$ cat src/rtl/seg_pkg.sv
// ============================================================================
// Module      : seg_pkg
// Description : Shared types and constants for the seven-segment scan block.
// Revision    : 1.0 - initial release
// ============================================================================
`default_nettype none

package seg_pkg;

    typedef enum logic [0:0] {
        S_SHOW  = 1'b0,
        S_BLANK = 1'b1
    } seg_state_t;

    typedef logic [3:0] digit_t;

    // Any code above 9 is blanked by the downstream decoder; F is the canonical one.
    localparam digit_t C_BCD_BLANK = 4'hF;

endpackage

`default_nettype wire

$ cat src/rtl/seg_prescaler.sv
// ============================================================================
// Module      : seg_prescaler
// Description : Free-running 0..DIV-1 counter with enable, clear and tick.
// Revision    : 1.0 - initial release
// ============================================================================
`default_nettype none

module seg_prescaler #(
    parameter int DIV = 1000
) (
    input  logic clk,
    input  logic rst,
    input  logic en,
    input  logic clr,
    output logic tick
);

    localparam int CW = (DIV > 1) ? $clog2(DIV) : 1;

    logic [CW-1:0] r_cnt;
    logic          w_last;

    assign w_last = (r_cnt == CW'(DIV - 1));
    assign tick   = en && w_last;

    always_ff @(posedge clk) begin
        if (rst || clr) begin
            r_cnt <= '0;
        end else if (en) begin
            r_cnt <= w_last ? '0 : r_cnt + CW'(1);
        end
    end

endmodule

`default_nettype wire

$ cat src/rtl/seg_scan_ctrl.sv
// ============================================================================
// Module      : seg_scan_ctrl
// Description : Multiplexed 7-seg digit scanner with shadow/active buffers.
//               Optional macro SEG_LEADING_ZERO_BLANK_EN suppresses leading 0s.
// Revision    : 1.0 - initial release
// ============================================================================
`default_nettype none

module seg_scan_ctrl
    import seg_pkg::*;
#(
    parameter int NUM_DIGITS   = 4,
    parameter int REFRESH_DIV  = 1000,
    parameter int BLANK_CYCLES = 4
) (
    input  logic                          clk,
    input  logic                          rst,
    input  logic                          wr_en,
    input  logic [$clog2(NUM_DIGITS)-1:0] wr_idx,
    input  logic [3:0]                    wr_data,
    input  logic                          commit,
    output logic                          busy,
    output logic                          commit_done,
    output logic [3:0]                    bcd_out,
    output logic [NUM_DIGITS-1:0]         dig_sel
);

    localparam int IW = $clog2(NUM_DIGITS);
    localparam int BW = $clog2(BLANK_CYCLES + 1);

    seg_state_t            r_state;
    seg_state_t            w_nxt_state;
    logic [IW-1:0]         r_idx;
    logic [IW-1:0]         w_nxt_idx;
    logic [BW-1:0]         r_blank_cnt;
    digit_t                r_shadow     [NUM_DIGITS];
    digit_t                r_active     [NUM_DIGITS];
    digit_t                w_active_nxt [NUM_DIGITS];
    digit_t                r_bcd;
    digit_t                w_bcd_nxt;
    logic [NUM_DIGITS-1:0] r_dig_sel;
    logic                  r_busy;
    logic                  r_done;
    logic                  w_tick;
    logic                  w_show;
    logic                  w_blank;
    logic                  w_blank_last;
    logic                  w_copy;

    assign w_show       = (r_state == S_SHOW);
    assign w_blank      = (r_state == S_BLANK);
    assign w_blank_last = (r_blank_cnt == BW'(BLANK_CYCLES - 1));
    // Copying only while the digits are dark keeps the visible digit tear-free.
    assign w_copy       = w_blank && r_busy;

    seg_prescaler #(
        .DIV (REFRESH_DIV)
    ) u_prescaler (
        .clk  (clk),
        .rst  (rst),
        .en   (w_show),
        .clr  (w_blank),
        .tick (w_tick)
    );

    always_comb begin
        w_nxt_state = r_state;
        w_nxt_idx   = r_idx;
        case (r_state)
            S_SHOW: begin
                if (w_tick) begin
                    w_nxt_state = S_BLANK;
                    w_nxt_idx   = (r_idx == IW'(NUM_DIGITS - 1)) ? '0 : r_idx + IW'(1);
                end
            end
            S_BLANK: begin
                if (w_blank_last) begin
                    w_nxt_state = S_SHOW;
                end
            end
            default: w_nxt_state = S_SHOW;
        endcase
    end

`ifdef SEG_LEADING_ZERO_BLANK_EN
    logic w_lz;
`endif

    // Outputs are computed from next-cycle state so digit enable and code move together.
    always_comb begin
        for (int i = 0; i < NUM_DIGITS; i++) begin
            w_active_nxt[i] = w_copy ? r_shadow[i] : r_active[i];
        end
        w_bcd_nxt = w_active_nxt[w_nxt_idx];
`ifdef SEG_LEADING_ZERO_BLANK_EN
        w_lz = (w_nxt_idx != '0);
        for (int i = 0; i < NUM_DIGITS; i++) begin
            if ((i >= int'(w_nxt_idx)) && (w_active_nxt[i] != 4'h0)) begin
                w_lz = 1'b0;
            end
        end
        if (w_lz) begin
            w_bcd_nxt = C_BCD_BLANK;
        end
`endif
    end

    always_ff @(posedge clk) begin
        if (rst) begin
            r_state     <= S_SHOW;
            r_idx       <= '0;
            r_blank_cnt <= '0;
            r_busy      <= 1'b0;
            r_done      <= 1'b0;
            r_bcd       <= '0;
            r_dig_sel   <= NUM_DIGITS'(1);
            for (int i = 0; i < NUM_DIGITS; i++) begin
                r_shadow[i] <= '0;
                r_active[i] <= '0;
            end
        end else begin
            r_state     <= w_nxt_state;
            r_idx       <= w_nxt_idx;
            r_blank_cnt <= (w_blank && !w_blank_last) ? r_blank_cnt + BW'(1) : '0;
            r_busy      <= w_copy ? 1'b0 : (r_busy || commit);
            r_done      <= w_copy;
            r_bcd       <= w_bcd_nxt;
            r_dig_sel   <= (w_nxt_state == S_SHOW) ? (NUM_DIGITS'(1) << w_nxt_idx) : '0;
            for (int i = 0; i < NUM_DIGITS; i++) begin
                if (wr_en && (int'(wr_idx) == i)) begin
                    r_shadow[i] <= wr_data;
                end
                r_active[i] <= w_active_nxt[i];
            end
        end
    end

    assign busy        = r_busy;
    assign commit_done = r_done;
    assign bcd_out     = r_bcd;
    assign dig_sel     = r_dig_sel;

endmodule

`default_nettype wire

$ cat config.mk
export PLATFORM = ihp-sg13g2
export DESIGN_NAME = seg_scan_ctrl
export DESIGN_NICKNAME = d
export VERILOG_FILES = /design/src/rtl/seg_pkg.sv /design/src/rtl/seg_prescaler.sv /design/src/rtl/seg_scan_ctrl.sv
export SDC_FILE = /design/constraint.sdc
export NUM_CORES = 1
export LEC_CHECK = 0
export BUFFER_PORTS_ARGS = -buffer_cell sg13g2_buf_2
export CORE_UTILIZATION = 47
export CTS_CLUSTER_SIZE = 5
export DETAILED_ROUTE_END_ITERATION = 7
export PLACE_DENSITY = 0.76
export SLEW_MARGIN = 30
export SYNTH_ARGS = -nofsm -noshare
export SYNTH_HDL_FRONTEND = slang
export SYNTH_SLANG_ARGS = --single-unit
export TNS_END_PERCENT = 5
$ cat constraint.sdc
create_clock -name clk -period 3.3 [get_ports clk]
set_clock_uncertainty 0.2 [all_clocks]
set_input_delay 0.165 -clock clk [delete_from_list [all_inputs] [get_ports clk]]
set_output_delay 0.165 -clock clk [all_outputs]
set_load 0.05 [all_outputs]
$ cat ihp-sg13g2_excerpts/config.mk
# Some lines of ihp-sg13g2/config.mk
# A value set with ?= is a default, which the design's own settings replace.
export DONT_USE_CELLS += \
sg13g2_lgcp_1 \
sg13g2_sighold \
sg13g2_slgcp_1 \
sg13g2_dfrbp_2
export MIN_ROUTING_LAYER    ?= Metal2
export MAX_ROUTING_LAYER    ?= Metal5
$ cat ihp-sg13g2_excerpts/tech.lef
# Some lines of ihp-sg13g2/lef/sg13g2_tech.lef
LAYER Metal2
  TYPE ROUTING ;
  DIRECTION VERTICAL ;
  PITCH 0.48 ;
  WIDTH 0.20 ;
END Metal2
LAYER Metal3
  TYPE ROUTING ;
  DIRECTION HORIZONTAL ;
  PITCH 0.42 ;
  WIDTH 0.20 ;
END Metal3
LAYER Metal4
  TYPE ROUTING ;
  DIRECTION VERTICAL ;
  PITCH 0.48 ;
  WIDTH 0.20 ;
END Metal4
LAYER Metal5
  TYPE ROUTING ;
  DIRECTION HORIZONTAL ;
  PITCH 0.42 ;
  WIDTH 0.20 ;
END Metal5
# Some lines of ihp-sg13g2/lef/sg13g2_stdcell.lef
SITE CoreSite
  CLASS CORE ;
  SIZE 0.48 BY 3.78 ;
END CoreSite
$ cat ihp-sg13g2_excerpts/setRC.tcl
# Some lines of ihp-sg13g2/setRC.tcl
# kohm/um and pF/um, for estimates until the routed wires are extracted.
set_layer_rc -layer Metal2 -resistance 2.53519E-03 -capacitance 1.69121E-04
set_layer_rc -layer Metal3 -resistance 1.54329E-03 -capacitance 1.82832E-04
set_layer_rc -layer Metal4 -resistance 6.31424E-04 -capacitance 1.66454E-04
set_layer_rc -layer Metal5 -resistance 6.84051E-04 -capacitance 8.57431E-05
set_wire_rc -signal -resistance 2.07259E-03 -capacitance 1.73072E-04
set_wire_rc -clock -resistance 2.48603E-03 -capacitance 1.44812E-04
$ cat ihp-sg13g2_excerpts/cells.lib
/* An excerpt, not the whole library; the values are those that the flow read. Cells: for some kinds
   of gate, the type with the most instances after synthesis (run 1). Some cells of the worst setup
   path after layout (run 1) are included. Delay tables are given for some arcs of that path, cut to
   the rows and columns near its slews and loads. Further tables are examples, with their first few
   index points only. Everything else is left out. */
/* ihp-sg13g2/lib/sg13g2_stdcell_typ_1p20V_25C.lib */
library (sg13g2_stdcell_typ_1p20V_25C) {
  delay_model : table_lookup;
  capacitive_load_unit (1,pf);
  leakage_power_unit : "1pW";
  time_unit : "1ns";
  voltage_unit : "1V";
  nom_temperature : 25;
  nom_voltage : 1.2;
  operating_conditions (sg13g2_stdcell_typ_1p20V_25C) {
    process : 1;
    temperature : 25;
    voltage : 1.2;
  }
  lu_table_template (TIMING_DELAY_7x7ds1) {
    variable_1 : input_net_transition;
    variable_2 : total_output_net_capacitance;
  }
  power_lut_template (passive_POWER_7x1ds1) {
    variable_1 : input_transition_time;
  }
  cell (sg13g2_and2_1) {
    area : 9.072;
    cell_leakage_power : 137.61;
    pin (X) {
      direction : "output";
      function : "(A*B)";
      timing () {
        related_pin : "B";
        timing_sense : positive_unate;
        timing_type : combinational;
        cell_fall (TIMING_DELAY_7x7ds1) {
          index_1 ("0.0186, 0.0966");
          index_2 ("0.001, 0.0234, 0.039");
          values ( \
            "0.0614448, 0.117965, 0.153018", \
            "0.0973659, 0.155017, 0.190214" \
          );
        }
      }
    }
    pin (A) {
      direction : "input";
      capacitance : 0.00254256;
      rise_capacitance : 0.00254437;
      fall_capacitance : 0.00254074;
    }
    pin (B) {
      direction : "input";
      capacitance : 0.00253612;
      rise_capacitance : 0.0025895;
      fall_capacitance : 0.00248274;
    }
  }
  cell (sg13g2_dfrbpq_1) {
    area : 48.9888;
    cell_leakage_power : 510.516;
    pin (Q) {
      direction : "output";
      function : "IQ";
    }
    pin (CLK) {
      direction : "input";
      capacitance : 0.00276968;
      rise_capacitance : 0.00296935;
      fall_capacitance : 0.00253673;
      internal_power () {
        rise_power (passive_POWER_7x1ds1) {
          index_1 ("0.0186, 0.0966, 0.174");
          values ( \
            "0.0110468, 0.0106605, 0.0106869" \
          );
        }
      }
    }
    pin (D) {
      direction : "input";
      capacitance : 0.00141962;
      rise_capacitance : 0.00140953;
      fall_capacitance : 0.00142972;
    }
    pin (RESET_B) {
      direction : "input";
      capacitance : 0.00508666;
      rise_capacitance : 0.00509659;
      fall_capacitance : 0.00507838;
    }
    ff (IQ,IQN) {
      clear : "RESET_B'";
      clocked_on : "CLK";
      next_state : "D";
    }
  }
  cell (sg13g2_mux2_1) {
    area : 18.144;
    cell_leakage_power : 246.339;
    pin (X) {
      direction : "output";
      function : "(!S*A0)+(S*A1)";
    }
    pin (A0) {
      direction : "input";
      capacitance : 0.00278055;
      rise_capacitance : 0.00282301;
      fall_capacitance : 0.00273808;
    }
    pin (A1) {
      direction : "input";
      capacitance : 0.00288461;
      rise_capacitance : 0.0029269;
      fall_capacitance : 0.00284232;
    }
    pin (S) {
      direction : "input";
      capacitance : 0.00505031;
      rise_capacitance : 0.00509659;
      fall_capacitance : 0.00500403;
    }
  }
  cell (sg13g2_nand2_1) {
    area : 7.2576;
    cell_leakage_power : 81.2456;
    pin (Y) {
      direction : "output";
      function : "!(A*B)";
    }
    pin (A) {
      direction : "input";
      capacitance : 0.00288593;
      rise_capacitance : 0.00292764;
      fall_capacitance : 0.00284422;
    }
    pin (B) {
      direction : "input";
      capacitance : 0.00297812;
      rise_capacitance : 0.00309603;
      fall_capacitance : 0.0028602;
    }
  }
  cell (sg13g2_nand4_1) {
    area : 10.8864;
    pin (Y) {
      direction : "output";
      function : "!(A*B*C*D)";
      timing () {
        related_pin : "C";
        timing_sense : negative_unate;
        timing_type : combinational;
        cell_fall (TIMING_DELAY_7x7ds1) {
          index_1 ("0.0186, 0.0966");
          index_2 ("0.001, 0.0234, 0.039");
          values ( \
            "0.0791897, 0.257114, 0.379621", \
            "0.10484, 0.287102, 0.410026" \
          );
        }
      }
    }
    pin (A) {
      direction : "input";
      capacitance : 0.00287103;
      rise_capacitance : 0.00290247;
      fall_capacitance : 0.00283958;
    }
    pin (B) {
      direction : "input";
      capacitance : 0.00301034;
      rise_capacitance : 0.00310698;
      fall_capacitance : 0.00291369;
    }
    pin (C) {
      direction : "input";
      capacitance : 0.00302907;
      rise_capacitance : 0.00313842;
      fall_capacitance : 0.00291972;
    }
    pin (D) {
      direction : "input";
      capacitance : 0.00299934;
      rise_capacitance : 0.00312127;
      fall_capacitance : 0.00287742;
    }
  }
  cell (sg13g2_nor2_1) {
    area : 7.2576;
    cell_leakage_power : 82.9235;
    pin (Y) {
      direction : "output";
      function : "!(A+B)";
    }
    pin (A) {
      direction : "input";
      capacitance : 0.00304068;
      rise_capacitance : 0.00301218;
      fall_capacitance : 0.00306918;
    }
    pin (B) {
      direction : "input";
      capacitance : 0.00291906;
      rise_capacitance : 0.00299277;
      fall_capacitance : 0.00284534;
    }
  }
  cell (sg13g2_nor2_2) {
    area : 10.8864;
    pin (Y) {
      direction : "output";
      function : "!(A+B)";
      timing () {
        related_pin : "B";
        timing_sense : negative_unate;
        timing_type : combinational;
        cell_rise (TIMING_DELAY_7x7ds1) {
          index_1 ("0.0186, 0.0966, 0.174, 0.3294");
          index_2 ("0.001, 0.0234, 0.039");
          values ( \
            "0.0310609, 0.0993172, 0.144975", \
            "0.0515849, 0.133242, 0.179925", \
            "0.062146, 0.161613, 0.212425", \
            "0.0767924, 0.204997, 0.266687" \
          );
        }
      }
    }
    pin (A) {
      direction : "input";
      capacitance : 0.00580332;
      rise_capacitance : 0.0057576;
      fall_capacitance : 0.00584904;
    }
    pin (B) {
      direction : "input";
      capacitance : 0.00560432;
      rise_capacitance : 0.00575112;
      fall_capacitance : 0.00545751;
    }
  }
  cell (sg13g2_xnor2_1) {
    area : 14.5152;
    pin (Y) {
      direction : "output";
      function : "!(A^B)";
      timing () {
        related_pin : "B";
        timing_sense : non_unate;
        timing_type : combinational;
        cell_rise (TIMING_DELAY_7x7ds1) {
          index_1 ("0.0186, 0.0966, 0.174");
          index_2 ("0.039, 0.0648");
          values ( \
            "0.270233, 0.418857", \
            "0.306536, 0.455278", \
            "0.341779, 0.490536" \
          );
        }
      }
    }
    pin (A) {
      direction : "input";
      capacitance : 0.00562179;
      rise_capacitance : 0.00565498;
      fall_capacitance : 0.0055886;
    }
    pin (B) {
      direction : "input";
      capacitance : 0.00508831;
      rise_capacitance : 0.00510961;
      fall_capacitance : 0.00506701;
    }
  }
}
* Yosys cells after proc, flatten, opt, wreduce, memory -nomap -nowiden
Memories as Yosys holds them, arrays and structs flattened. Index checks and enable logic that the tools add are counted.
Word-level totals: ROM bits 0, input bits 10, register bits 26, bits in latches 0, logic and storage cells 85, memories kept 2, memory bits (writable) 32
Cells by class: divide/modulo/power cells 0, bitwise logic cells 11, reduce and logical (&&, ||, !) cells 14, equal/unequal tests 6, shift operators 1, $mul 0, add/sub/neg operators 3, magnitude comparators 1, muxes and demuxes 38
Memory list:
- r_active | words 4, bits a word 4, read ports 4, clocked after Yosys merged registers in 0, wr ports 4, line seg_scan_ctrl.sv:37 | digit_t r_active [NUM_DIGITS];
- r_shadow | words 4, bits a word 4, read ports 4, clocked after Yosys merged registers in 0, wr ports 4, line seg_scan_ctrl.sv:36 | digit_t r_shadow [NUM_DIGITS];
Operators by type and width (number):
- $mux 4 | 14
- $mux 1 | 18
- $add 10x1->10 const B | 1
- $eq 10x10->1 const B | 1
- $mux 10 | 1
- $bmux 4 s2 | 1
- $or 1x1->1 | 8
- $logic_and 1x1->1 | 7
- $eq 2x2->1 const B | 3
- $mux 2 | 3
- $reduce_or 2->1 | 3
- $shl 1x2->4 const A | 1
- $add 3x1->3 const B | 1
- $eq 3x2->1 const B | 1
- $ge 3x3->1 const B | 1
- $not 2->3 | 1
- $add 2x1->2 const B | 1
- $eq 2x1->1 const B | 1
- $logic_not 2->1 | 1
- $logic_or 1x1->1 | 2
- $not 1->1 | 2
- $pmux 1 s2 | 1
- $logic_not 1->1 | 1

* Depth between registers and ports, before layout
Gate-level depths: netlist (run 1).
depth in word-level cells 8, mapped depth 6, gate-level depth less buffers 6

* Modules after synthesis
Synthesis (run 1) repeated with hierarchy kept, for this count alone.
Unflattened totals: cell total of the unflattened synthesis 309, area total of the unflattened synthesis 5344.9 µm²
Modules (own cells, without submodules):
- seg_scan_ctrl | cells each 255, instances 1, area an instance 4425.0 µm²
- seg_prescaler | cells each 54, instances 1, area an instance 919.9 µm²

* Least setup slack after synthesis (run 1)
OpenSTA, ideal clock, no wires.
path kind register to register, start register r_busy (netlist: busy), end register r_bcd[2] (netlist: bcd_out[2]), period minus slack after synthesis 1636 ps, library setup time 117 ps, buffers on the path 2, data required time 2983 ps, stages on the path, launching flop included 7, data arrival time 1319 ps, path slack 1664 ps, cells stage by stage dfrbpq_1 -> and2_1 -> buf_1 -> buf_1 -> mux2_1 -> mux4_1 -> and2_1
Between the ends: longest elaborated chain between the ends 5, elaborated cells on any way between the ends 8
Ends and longest elaborated chain:
- from (decl) | line seg_scan_ctrl.sv:42 | logic r_busy;
- from (signal assigned) | line seg_scan_ctrl.sv:125 | r_busy <= w_copy ? 1'b0 : (r_busy || commit);
- $logic_and 1x1->1 * | line seg_scan_ctrl.sv:54 | assign w_copy = w_blank && r_busy;
- $mux 4 | line seg_scan_ctrl.sv:92 | w_active_nxt[i] = w_copy ? r_shadow[i] : r_active[i];
- $bmux 4 s2 * | line seg_scan_ctrl.sv:94 | w_bcd_nxt = w_active_nxt[w_nxt_idx];
- $mux 4 (not written as such) * (2 in series) | line seg_scan_ctrl.sv:94
- to (signal assigned) | line seg_scan_ctrl.sv:127 | r_bcd <= w_bcd_nxt;
- to (decl) | line seg_scan_ctrl.sv:39 | digit_t r_bcd;
Mark *: on every way between the ends. The rest lies on a longest branch, timed or not. The select of a mux whose other input is x is not followed. A chain may end at the register's enable or synchronous reset.

* Worst setup path in the final report (run 1)
start register u_prescaler.r_cnt[0], end register r_bcd[0] (netlist: bcd_out[0])
Between the ends: longest elaborated chain between the ends 8
Ends and longest elaborated chain:
- from (decl) | line seg_prescaler.sv:20 | logic [CW-1:0] r_cnt;
- from (signal assigned) | line seg_prescaler.sv:30 | r_cnt <= w_last ? '0 : r_cnt + CW'(1);
- $eq 10x10->1 | line seg_prescaler.sv:23 | assign w_last = (r_cnt == CW'(DIV - 1));
- $logic_and 1x1->1 | line seg_prescaler.sv:24 | assign tick = en && w_last;
- $mux 2 | line seg_scan_ctrl.sv:71 | if (w_tick) begin
- $mux 2 | line seg_scan_ctrl.sv:69 | case (r_state)
- $not 2->3 (not written as such) | line seg_scan_ctrl.sv:94
- $bmux 4 s2 | line seg_scan_ctrl.sv:94
- $mux 4 (not written as such) (2 in series) | line seg_scan_ctrl.sv:94
No other way between the ends. The select of a mux whose other input is x is not followed.

* Cells and area after synthesis (run 1), for the excerpt's cell types
Cells by type:
- dfrbpq_1 | number 58, area of all instances 2841.4 µm²
- and2_1 | number 33, area of all instances 299.4 µm²
- mux2_1 | number 25, area of all instances 453.6 µm²
- nor2_1 | number 14, area of all instances 101.6 µm²
- nand2_1 | number 11, area of all instances 79.8 µm²
- xnor2_1 | number 8, area of all instances 116.1 µm²
- nor2_2 | number 2, area of all instances 21.8 µm²
- nand4_1 | number 1, area of all instances 10.9 µm²
- other types (16) | number 66, area of all instances 727.6 µm²
- all cells | number 218, area of all instances 4652.1 µm²

* Worst setup path after layout (run 1), arc by arc
With extracted wires. A load is pins plus wire; the timer also models wire resistance, so a delay can differ from the table's value at that load.
Launch: path kind register to register, clock arrival at the launching flip-flop 0.3267 ns
Arc by arc:
- dfrbpq_1 | timing arc CLK to Q, edges rise to rise, input wire delay 0.0000 ns, slew at the input 0.0303 ns, load capacitance 0.0210 pF, arc delay 0.2201 ns, output arrival 0.5468 ns
- and2_2 | timing arc A to X, edges rise to rise, input wire delay 0.0002 ns, slew at the input 0.0925 ns, load capacitance 0.0129 pF, arc delay 0.1369 ns, output arrival 0.6840 ns
- nand4_1 | timing arc C to Y, edges rise to fall, input wire delay 0.0001 ns, slew at the input 0.0450 ns, load capacitance 0.0120 pF, arc delay 0.1757 ns, output arrival 0.8598 ns
- nor2_2 | timing arc B to Y, edges fall to rise, input wire delay 0.0001 ns, slew at the input 0.1620 ns, load capacitance 0.0132 pF, arc delay 0.1131 ns, output arrival 0.9731 ns
- xnor2_1 | timing arc B to Y, edges rise to rise, input wire delay 0.0001 ns, slew at the input 0.0924 ns, load capacitance 0.0527 pF, arc delay 0.3830 ns, output arrival 1.3561 ns
- mux4_1 | timing arc S0 to X, edges rise to fall, input wire delay 0.0009 ns, slew at the input 0.4505 ns, load capacitance 0.0047 pF, arc delay 0.3317 ns, output arrival 1.6887 ns
- and2_1 | timing arc B to X, edges fall to fall, input wire delay 0.0000 ns, slew at the input 0.0517 ns, load capacitance 0.0024 pF, arc delay 0.0804 ns, output arrival 1.7691 ns
End of the path: data arrival time 1.7691 ns, data required time 3.3168 ns, path slack 1.5477 ns

==> results of run 1 <==
## worst max-delay path by stage
stage	from	end	cells past startpoint
final	u_prescaler.r_cnt[0]	bcd_out[0]	6
after global routing	u_prescaler.r_cnt[0]	bcd_out[0]	6
after CTS	u_prescaler.r_cnt[0]	bcd_out[1]	6
after detailed placement	u_prescaler.r_cnt[0]	bcd_out[0]	6
after global placement	u_prescaler.r_cnt[0]	bcd_out[0]	6
after floorplan	busy	bcd_out[2]	6
## cell type report
cell class	instances	area (µm²)
fillers	447	3478
flip-flops and latches	58	2841
clock inverters	6	32.66
repair buffers	41	440.9
clock buffers	17	391.9
multi-input cells	143	1700
tie cells	58	420.9
inverters	7	38.10
## power by group
group / internal [W] / switching, W
combinational: 0.0000216 / 0.0000248
clock: 0.000370 / 0.000198
sequential: 0.000962 / 0.00000502
total: 0.00135 / 0.000228
## logic make-up after synthesis
kind of cell | Yosys count
AOI/OAI and AO/OA | 11
xor gates and xnor gates | 12
buffers and inverters | 16
DFF | 58
muxes | 29
other | 1
and+or+nand+nor | 91
## flip-flops by register name, summed over array words and instances, names as in the netlist
register and count:
bcd_out 4, busy 1, commit_done 1, dig_sel 4, r_active 16, r_blank_cnt 3, r_idx 2, r_shadow 16
r_state 1, u_prescaler.r_cnt 10
## cells in the final DEF, fill, tap and decap left out, types with 2 or more instances in the layout
master / count
dlygate4sd3_1: 12
buf_8: 16
buf_1: 10
and2_1: 33
and4_1: 2
mux4_1: 4
tiehi: 58
dfrbpq_1: 58
nor2_2: 2
buf_2: 19
nor3_1: 7
xor2_1: 4
nand3_1: 7
mux2_1: 25
nor2_1: 14
a21oi_1: 10
xnor2_1: 8
nand2_1: 11
nand2b_1: 9
inv_1: 13
## metrics by stage
| stage | cells | power [W] |
|---|---|---|
| 2_1_floorplan | 275 | 0.001001 |
| 5_1_grt | 330 | 0.001635 |
| 6_report | 330 | 0.001581 |
| 4_1_cts | 330 | 0.001593 |
| 3_3_place_gp | 295 | 0.001013 |
| 3_5_place_dp | 295 | 0.001014 |
## timing repair
item | in CTS | in global routing
hold endpoints to repair | 28 | 0
setup endpoints to repair | 0 | 0
gates resized for setup | 0 | 0
hold buffers | 12 | 0
## worst reg2reg max path: stages, from the launching register on
cell and delay (ns):
dfrbpq_1 0.22, and2_2 0.14, nand4_1 0.18, nor2_2 0.11, xnor2_1 0.38, mux4_1 0.33, and2_1 0.08
## routing by layer
| layer | vias up | share of wire [%] |
|---|---|---|
| Metal1 | 941 | - |
| Metal2 | 694 | 54 |
| Metal3 | 6 | 46 |
| Metal4 | 0 | 0.29 |
| Metal5 | - | 0 |
==> results.tsv, run 1 <==
stage	metric	value	unit
run_status	outcome	complete, but fails checks	
run_status	violated checks	fanout limit	
cts	clk slew on worst S/H paths	0.03	ns
route	DR iter-0 viols	48	
setup_path	Worst Path Buf+Inv	0	
setup_path	worst-path cell chain	and2_2, nand4_1, nor2_2, xnor2_1, mux4_1, and2_1	
global_routing	number of global-route vias before repair	1779	
min_path	HP Start	wr_idx[1]	
finish	share of layout cells above drive strength 1	12.42	%
cts	CTS root buf	buf_4	
setup_path	Worst setup EP type	flip-flop	
placed_design	IO buf count	19	
placed_design	DPL Wire Length	4875	µm
route	Vias/cell	4.973	
logic_synthesis	proportion of synthesized area in mux cells	13.03	%
global_routing	Top Usage Layer GRT	Metal2	
timing	Worst-Margin Slew	0.4505	ns
setup_path	critical path required time	3.32	ns
logic_synthesis	area leader, netlist	dfrbpq_1	
setup_path	Reg2Reg Depth	6	
cts	TritonCTS sink count	58	
cts	TritonCTS Buffers	17	
finish	Final Cell Area	0.005866	mm²
logic_synthesis	Post-Syn Area	0.004652	mm²
floorplan	FP Rows	25	
cts	Clock Latency Late Sink	0.33	ns
logic_synthesis	Mapped Avg Cell Area	21.34	µm²
logic_synthesis	synth top area cells	dfrbpq_1 (61%), mux2_1 (9.8%), and2_1 (6.4%), mux4_1 (3.3%), xnor2_1 (2.5%)	
global_routing	largest net degree at the start of global routing	17	
placed_design	gpl congestion	0.4536	
global_routing	first-pass GRT wire length	10710	µm
cts	post-CTS setup buffers	0	
route	Routed Wire Length	6463	µm
cts	CTS tree	built	
placed_design	worst slack, placed	1.563	ns
timing	Final Hold Viols	0	
floorplan	Ports	20	
floorplan	Die ar.	0.01809	mm²
logic_synthesis	simple-gate area share of the yosys netlist	17.55	%
cts	H-tree lvl count	4	
route	Metal2 WL	3491	µm
route	WL Metal4	19	µm
logic_synthesis	Compound-Gate Fraction of Synth Area	2.223	%
timing	Final min period	1.752	ns
global_routing	Metal3 GRT Util	9.279	%
finish	Area Growth Syn to Fin	26.09	%
setup_path	crit path DAT	1.77	ns
global_routing	gr ovfl total	0	
power_and_ir_drop	worst-case vdd ir drop	2749	µV
timing	Fmax achieved	570.7	MHz
setup_path	Startpoint Class	flip-flop	
job	max cap viols	0	
min_path	worst hold path type	in -> reg	
setup_path	Top Family by Delay on Critical Path	simple AND/OR/NAND/NOR gates	
setup_path	slowest CP cell	xnor2_1	
power_and_ir_drop	Cell Pwr Density	269.6	mW/mm²
floorplan	Well Taps	0	
logic_synthesis	synth warn	1	
min_path	Worst Hold Depth	4	
logic_synthesis	top post-synthesis cells by count	dfrbpq_1 (58), and2_1 (33), mux2_1 (25)	
finish	Post-layout nets	336	
logic_synthesis	most common cell in the netlist	dfrbpq_1	
floorplan	Starting Density	49.79	%
floorplan	die height	134.5	µm
setup_path	worst r2r dst	bcd_out[0]	
logic_synthesis	sequential fraction of the synthesis area	61.08	%
min_path	Worst Hold End	r_shadow[0][3]	
timing	hold slack final	0.02802	ns
finish	ant diodes	0	
logic_synthesis	Synth cell types	24	
floorplan	total core area	0.009344	mm²
timing	unrepaired setup endpoints after global routing	false	
logic_synthesis	#FFs+latches synth	58	
setup_path	crit path max fanout	5	
setup_path	Crit Path Class	reg -> reg	
global_routing	Metal2 Use GR	13.38	%
logic_synthesis	Cells after Synth	218	
timing	Setup WS post-layout	1.548	ns
global_routing	gr usage total	5.552	%
timing	Final Slew Violations	0	
route	remaining routing DRC violations	0	
logic_synthesis	main combinational cell family by area after synthesis	simple AND/OR/NAND/NOR gates	
logic_synthesis	top-area cell type share of the netlist area	61.08	%
route	Final ANT Viol Nets	0	
global_routing	initial antenna violation count	0	
route	total number of vias	1641	
power_and_ir_drop	Leak	254.3	nW
route	DRT Pass-1 Iters	4	
timing	setup_tns	0	ns
timing	final setup vio count	0	
timing	Final period util	53.10	%
setup_path	max incr delay on CP	0.38	ns
route	Avg WL per Cell	19.58	µm
route	DR WL Metal3	2952	µm
finish	final cell utilization of the core	62.78	%
floorplan	Die W	134.5	µm
setup_path	RR Startpoint	u_prescaler.r_cnt[0]	
timing	max-fanout violation count	1	
logic_synthesis	XOR/XNOR share of the synthesized area	3.744	%
logic_synthesis	Main synth FF type	dfrbpq_1	
placed_design	placed cell areas	0.005245	mm²
timing	slew margin rel.	82.03	%
setup_path	reg2reg setup slack	1.55	ns
global_routing	GR Layer Usage Metal4	0	%
cts	Max Root-Sink Buffers	2	
Power figures use the tool's default switching activity.
==> run 2, diff against run 1 <==
- PLACE_DENSITY: 0.76 -> 0.79
- clock period: 3.3 -> 1.6 ns (I/O delays scaled with it)
==> run 2 against run 1 <==
  * The run still ends with fanout limit unresolved
  * Sequential power rose by 110%
  * Power rose by 110%
  * Worst hold slack better by 0.058 ns
  * Register-to-register slack got worse by 1.4 ns
  * Clock-buffer cell count did not move
  * Critical path type unchanged
  * Critical endpoint unchanged
==> results.tsv, run 2 (synthesis results as in run 1) <==
stage	metric	value	unit	change
setup_path	crit path max fanout	4		was 5
finish	final cell utilization of the core	64.02	%	was 62.78%
job	max cap viols	0		unchanged
finish	Post-layout nets	344		was 336
timing	hold slack final	0.08560	ns	was 0.02802 ns
timing	unrepaired setup endpoints after global routing	false		unchanged
timing	slew margin rel.	87.37	%	was 82.03%
global_routing	largest net degree at the start of global routing	17		unchanged
finish	most frequent cells in the layout	dfrbpq_1 (58), tiehi (58), and2_1 (33), mux2_1 (25), buf_2 (22)		was dfrbpq_1 (58), tiehi (58), and2_1 (33), mux2_1 (25), buf_2 (19)
global_routing	first-pass GRT wire length	11300	µm	was 10710 µm
cts	H-tree lvl count	4		unchanged
power_and_ir_drop	worst-case vdd ir drop	4118	µV	was 2749 µV
route	DRT Pass-1 Iters	4		unchanged
floorplan	Well Taps	0		unchanged
route	DR iter-0 viols	56		was 48
setup_path	RR Startpoint	u_prescaler.r_cnt[0]		unchanged
global_routing	Top Usage Layer GRT	Metal2		unchanged
route	Final ANT Viol Nets	0		unchanged
route	total number of vias	1686		was 1641
timing	Final Slew Violations	0		unchanged
cts	clk slew on worst S/H paths	0.03	ns	about the same
placed_design	placed cell areas	0.005265	mm²	was 0.005245 mm²
cts	Max Root-Sink Buffers	2		unchanged
finish	Area Growth Syn to Fin	28.59	%	was 26.09%
route	Routed Wire Length	6969	µm	was 6463 µm
cts	TritonCTS sink count	58		unchanged
setup_path	critical path required time	1.62	ns	was 3.32 ns
min_path	worst hold path type	reg -> reg		was in -> reg
run_status	violated checks	fanout limit		unchanged
floorplan	Starting Density	49.79	%	unchanged
setup_path	Startpoint Class	flip-flop		unchanged
floorplan	Die ar.	0.01809	mm²	unchanged
timing	setup_tns	0	ns	unchanged
global_routing	GR Layer Usage Metal4	0.1043	%	was 0%
floorplan	die height	134.5	µm	unchanged
floorplan	Ports	20		unchanged
power_and_ir_drop	Leak	249.3	nW	was 254.3 nW
cts	CTS tree	built		unchanged
timing	final setup vio count	0		unchanged
finish	ant diodes	0		unchanged
route	remaining routing DRC violations	0		unchanged
global_routing	gr ovfl total	0		unchanged
global_routing	Metal3 GRT Util	8.980	%	was 9.279%
placed_design	gpl congestion	0.4642		was 0.4536
power_and_ir_drop	Tot Pwr	0.003281	W	was 0.001581 W
cts	Clock Latency Late Sink	0.33	ns	about the same
setup_path	Reg2Reg Depth	7		was 6
setup_path	Crit Path Class	reg -> reg		unchanged
floorplan	Die W	134.5	µm	unchanged
finish	top flop regs	r_active x16, r_shadow x16, u_prescaler.r_cnt x10		unchanged
setup_path	Setup crit end	bcd_out[0]		unchanged
setup_path	reg2reg setup slack	0.14	ns	was 1.55 ns
setup_path	Worst setup EP type	flip-flop		unchanged
timing	Final Hold Viols	0		unchanged
timing	Final period util	91.12	%	was 53.10%
floorplan	total core area	0.009344	mm²	unchanged
timing	Final min period	1.458	ns	was 1.752 ns
global_routing	initial antenna violation count	0		unchanged
placed_design	DPL Wire Length	5051	µm	was 4875 µm
finish	share of layout cells above drive strength 1	13.31	%	was 12.42%
route	Vias/cell	4.988		was 4.973
timing	Fmax achieved	685.9	MHz	was 570.7 MHz
setup_path	crit path DAT	1.48	ns	was 1.77 ns
power_and_ir_drop	Cell Pwr Density	548.5	mW/mm²	was 269.6 mW/mm²
timing	max-fanout violation count	1		unchanged
run_status	outcome	complete, but fails checks		unchanged
setup_path	Worst Setup SP	u_prescaler.r_cnt[0]		unchanged
global_routing	number of global-route vias before repair	1836		was 1779
cts	CTS root buf	buf_4		unchanged
timing	Worst-Margin Slew	0.3168	ns	was 0.4505 ns
global_routing	gr usage total	5.898	%	was 5.552%
placed_design	IO buf count	19		unchanged
global_routing	Metal2 Use GR	15.25	%	was 13.38%
setup_path	worst r2r dst	bcd_out[0]		unchanged
finish	Final Cell Area	0.005982	mm²	was 0.005866 mm²
cts	TritonCTS Buffers	17		unchanged
floorplan	FP Rows	25		unchanged
route	Avg WL per Cell	20.62	µm	was 19.58 µm
==> run 2: worst min-delay path by stage <==
stage | from | end | slack [ns] | depth (start not counted)
floorplan | wr_data[0] | r_shadow[0][0] | -0.01 | 2
global placement | rst | busy | 0.01 | 2
detailed placement | rst | busy | 0.02 | 2
CTS | r_idx[1] | dig_sel[1] | 0.08 | 1
global route | r_blank_cnt[2] | r_blank_cnt[2] | 0.10 | 2
finish | r_blank_cnt[2] | r_blank_cnt[2] | 0.09 | 2
==> run 2: timing repair <==
action,4_1_cts,5_1_grt
setup buffers,0,1
hold buffers,17,0
endpoints found under the hold margin,45,0
gates resized for setup,0,1
setup endpoints to repair,0,4
==> run 2: stage by stage <==
| stage | setup slack [ns] | cells |
|---|---|---|
| 6_report | 0.1421 | 338 |
| 5_1_grt | 0.004581 | 338 |
| 4_1_cts | 0.08097 | 337 |
| 3_5_place_dp | 0.08127 | 297 |
| 3_3_place_gp | 0.1360 | 297 |
| 2_1_floorplan | 0.03542 | 275 |
==> run 2: routing by layer <==
metal	share of wire (%)	wire length, µm
Metal2	56	3910
Metal3	42	2929
Metal4	1.9	130
Metal5	0	0
==> run 2: worst max-delay path: stages, from the launching register on <==
cell and delay (ns):
dfrbpq_1 0.22, and2_2 0.14, nand4_1 0.14, nor3_1 0.17, xnor2_1 0.15, buf_2 0.13
mux4_1 0.14, and2_1 0.07
==> run 2: power by group <==
group	switching, W	internal, W
combinational	0.0000536	0.0000505
clock	0.000421	0.000763
sequential	0.00000987	0.00198
total	0.000484	0.00280
==> run 2: final cells by class <==
cell class	count	area, µm²
clock buffer	17	391.9
clock inverter	6	32.66
fill	445	3362
inverter	7	38.10
multi-input combinational	143	1700
sequential	58	2841
tie	58	420.9
timing repair buffer	49	557.0
==> run 3, diff against run 2 <==
- clock period: 1.6 -> 1.3 ns (I/O delays scaled with it)
==> run 3 against run 2 <==
  * The run ends with fanout limit, setup timing unresolved
  * Power increased by 26%
  * Largest power group unchanged
  * Cell area increased by 6.3%
  * Flip-flop and latch count unchanged
  * Clock power increased by 32%
  * Routed wire length increased by 5.8%
  * Fmax increased by 1.0%
==> results.tsv, run 3 (synthesis results as in run 1) <==
stage	metric	value	unit	change
run_status	outcome	complete, but fails checks		unchanged
run_status	violated checks	fanout limit, setup timing		was fanout limit
timing	Final period util	111.0	%	was 91.12%
setup_path	slowest CP cell	mux4_1		was dfrbpq_1
route	uppermost routed layer	Metal4		unchanged
cts	TritonCTS Buffers	17		unchanged
setup_path	critical path required time	1.32	ns	was 1.62 ns
floorplan	Die W	134.5	µm	unchanged
min_path	Worst Hold End	r_shadow[1][1]		was r_blank_cnt[2]
global_routing	initial antenna violation count	0		unchanged
timing	unrepaired setup endpoints after global routing	true		was false
finish	commonest non-fill, non-tap cell in the layout	tiehi		
setup_path	RR Startpoint	u_prescaler.r_cnt[2]		was u_prescaler.r_cnt[0]
power_and_ir_drop	Sw Share	14.98	%	was 14.75%
power_and_ir_drop	Seq pwr share	59.1	%	was 60.7%
timing	Final Slew Violations	0		unchanged
floorplan	Ports	20		unchanged
cts	Max Root-Sink Buffers	2		unchanged
power_and_ir_drop	Net Switching	0.0006210	W	was 0.0004840 W
setup_path	max incr delay on CP	0.21	ns	was 0.22 ns
setup_path	Startpoint Class	flip-flop		unchanged
global_routing	first-pass GRT wire length	11960	µm	was 11300 µm
global_routing	number of global-route vias before repair	1966		was 1836
setup_path	Reg2Reg Depth	8		was 7
power_and_ir_drop	Cell Pwr Density	651.6	mW/mm²	was 548.5 mW/mm²
placed_design	gpl congestion	0.4672		was 0.4642
route	DR iter-0 viols	76		was 56
power_and_ir_drop	Clk pwr share	37.5	%	was 36.1%
setup_path	reg2reg setup slack	-0.14	ns	was 0.14 ns
cts	clk slew on worst S/H paths	0.03	ns	about the same
min_path	HP Start	wr_en		was r_blank_cnt[2]
min_path	worst hold path type	in -> reg		was reg -> reg
placed_design	worst slack, placed	-0.2123	ns	was 0.08127 ns
route	remaining routing DRC violations	0		unchanged
timing	Worst-Margin Slew	0.2840	ns	was 0.3168 ns
floorplan	Starting Density	49.79	%	unchanged
power_and_ir_drop	Gate power share	3.3	%	was 3.2%
timing	Fmax achieved	692.9	MHz	was 685.9 MHz
floorplan	FP Rows	25		unchanged
power_and_ir_drop	internal power	0.003524	W	was 0.002797 W
setup_path	worst r2r dst	bcd_out[2]		was bcd_out[0]
power_and_ir_drop	worst-case vdd ir drop	5465	µV	was 4118 µV
placed_design	DPL Wire Length	5212	µm	was 5051 µm
floorplan	total core area	0.009344	mm²	unchanged
timing	Final min period	1.443	ns	was 1.458 ns
route	total number of vias	1821		was 1686
route	DRT Pass-1 Iters	4		unchanged
global_routing	gr usage total	6.165	%	was 5.898%
setup_path	Worst setup EP type	flip-flop		unchanged
setup_path	worst-path cell chain	nor2b_2, nand4_1, buf_1, nor2_2, xnor2_1, buf_8, mux4_1, and2_1		was and2_2, nand4_1, nor3_1, xnor2_1, buf_2, mux4_1, and2_1
route	Routed Wire Length	7370	µm	was 6969 µm
finish	share of layout cells above drive strength 1	15.53	%	was 13.31%
finish	top flop regs	r_active x16, r_shadow x16, u_prescaler.r_cnt x10		unchanged
timing	Setup WS post-layout	-0.1433	ns	was 0.1421 ns
floorplan	Well Taps	0		unchanged
setup_path	crit path DAT	1.46	ns	was 1.48 ns
cts	Clock Latency Late Sink	0.33	ns	about the same
cts	H-tree lvl count	4		unchanged
finish	Post-layout nets	377		was 344
power_and_ir_drop	Leak	230.0	nW	was 249.3 nW
floorplan	Die ar.	0.01809	mm²	unchanged
min_path	Worst Hold Depth	7		was 2
timing	Final Hold Viols	0		unchanged
cts	TritonCTS sink count	58		unchanged
finish	fillers	429		was 445
setup_path	Crit Path Class	reg -> reg		unchanged
timing	final setup vio count	9		was 0
global_routing	gr ovfl total	0		unchanged
floorplan	die height	134.5	µm	unchanged
route	Avg WL per Cell	19.39	µm	was 20.62 µm
placed_design	IO buf count	19		unchanged
finish	most frequent cells in the layout	tiehi (58), dfrbpq_1 (56), buf_1 (49), and2_1 (33), mux2_1 (25)		was dfrbpq_1 (58), tiehi (58), and2_1 (33), mux2_1 (25), buf_2 (22)
route	WL Metal4	97	µm	was 130 µm
cts	CTS tree	built		unchanged
finish	ant diodes	0		unchanged
timing	setup_tns	-0.6510	ns	was 0 ns
route	Final ANT Viol Nets	0		unchanged
setup_path	crit path max fanout	5		was 4
route	Metal2 WL	4296	µm	was 3910 µm
route	DR WL Metal3	2976	µm	was 2929 µm
finish	final cell utilization of the core	68.08	%	was 64.02%
cts	CTS root buf	buf_4		unchanged
global_routing	largest net degree at the start of global routing	17		unchanged
job	max cap viols	0		unchanged
finish	Area Growth Syn to Fin	36.74	%	was 28.59%
timing	slew margin rel.	88.67	%	was 87.37%
route	Vias/cell	4.792		was 4.988
timing	max-fanout violation count	1		unchanged
## run 3: changes by cell type in the layout (fill, tap and decap cells not counted), moves of 2 or more
| cell | delta |
|---|---|
| nor3_2 | +3 |
| buf_8 | +5 |
| dfrbpq_2 | +2 |
| dlygate4sd3_1 | -5 |
| buf_2 | +2 |
| dfrbpq_1 | -2 |
| nor3_1 | -3 |
| buf_1 | +40 |
## run 3: worst max-delay path by stage
stage | start | slack [ns] | cells past startpoint | to
floorplan | u_prescaler.r_cnt[2] | -0.26 | 6 | bcd_out[0]
global placement | u_prescaler.r_cnt[2] | -0.10 | 6 | bcd_out[0]
detailed placement | u_prescaler.r_cnt[2] | -0.21 | 6 | bcd_out[2]
CTS | u_prescaler.r_cnt[0] | -0.11 | 8 | bcd_out[2]
global route | u_prescaler.r_cnt[2] | -0.22 | 8 | bcd_out[2]
finish | u_prescaler.r_cnt[2] | -0.14 | 8 | bcd_out[2]
## run 3: layout make-up
cell class	count	area, µm²	area share [%]
Sequential cell	58	2845	44.72
Multi-Input combinational cell	143	1731	27.21
Timing Repair Buffer	82	836.4	13.15
Clock buffer	26	457.2	7.188
Tie cell	58	420.9	6.617
Inverter	7	38.10	0.5990
Clock inverter	6	32.66	0.5134
## run 3: routing by layer
metal   GRT usage, %  up-vias
Metal5             0        -
Metal4             0        0
Metal3         9.219       16
Metal2         16.27      772
Metal1             -     1033
## run 3: power groups by stage
stage | clock network [W] | registers (W) | logic (W)
after floorplan | 0 | 0.00248 | 0.0000665
after global placement | 0 | 0.00247 | 0.000106
after detailed placement | 0 | 0.00247 | 0.000109
after CTS | 0.00159 | 0.00245 | 0.000129
after global routing | 0.00168 | 0.00245 | 0.000153
final | 0.00156 | 0.00245 | 0.000138
## run 3: critical path: cells and delay by family, from the launching register on
family	cells	cell delay (ns)
flip-flops	1	0.19
AND/OR/NAND/NOR	4	0.40
buffers and inverters	2	0.22
XOR/XNOR	1	0.12
multiplexers	1	0.21
## run 3: what timing repair did
item                                   CTS  global route
endpoints found under the hold margin   44             4
resized for setup                        2            12
setup endpoints to repair                6            14
setup buffers                            2             2
hold buffers                            13             1
pin swaps                                2             6
## run 3: metrics by stage
step                      hold WS [ns]  cell area (µm²)  std cells  power [W]
final                         0.002776             6361        380   0.004145
after CTS                      0.03699             6298        377   0.004165
after global placement         0.01426             5568        330   0.002579
after detailed placement       0.01671             5568        330   0.002583
after floorplan               -0.02924             5069        275   0.002542
after global routing        -0.0005952             6361        380   0.004283
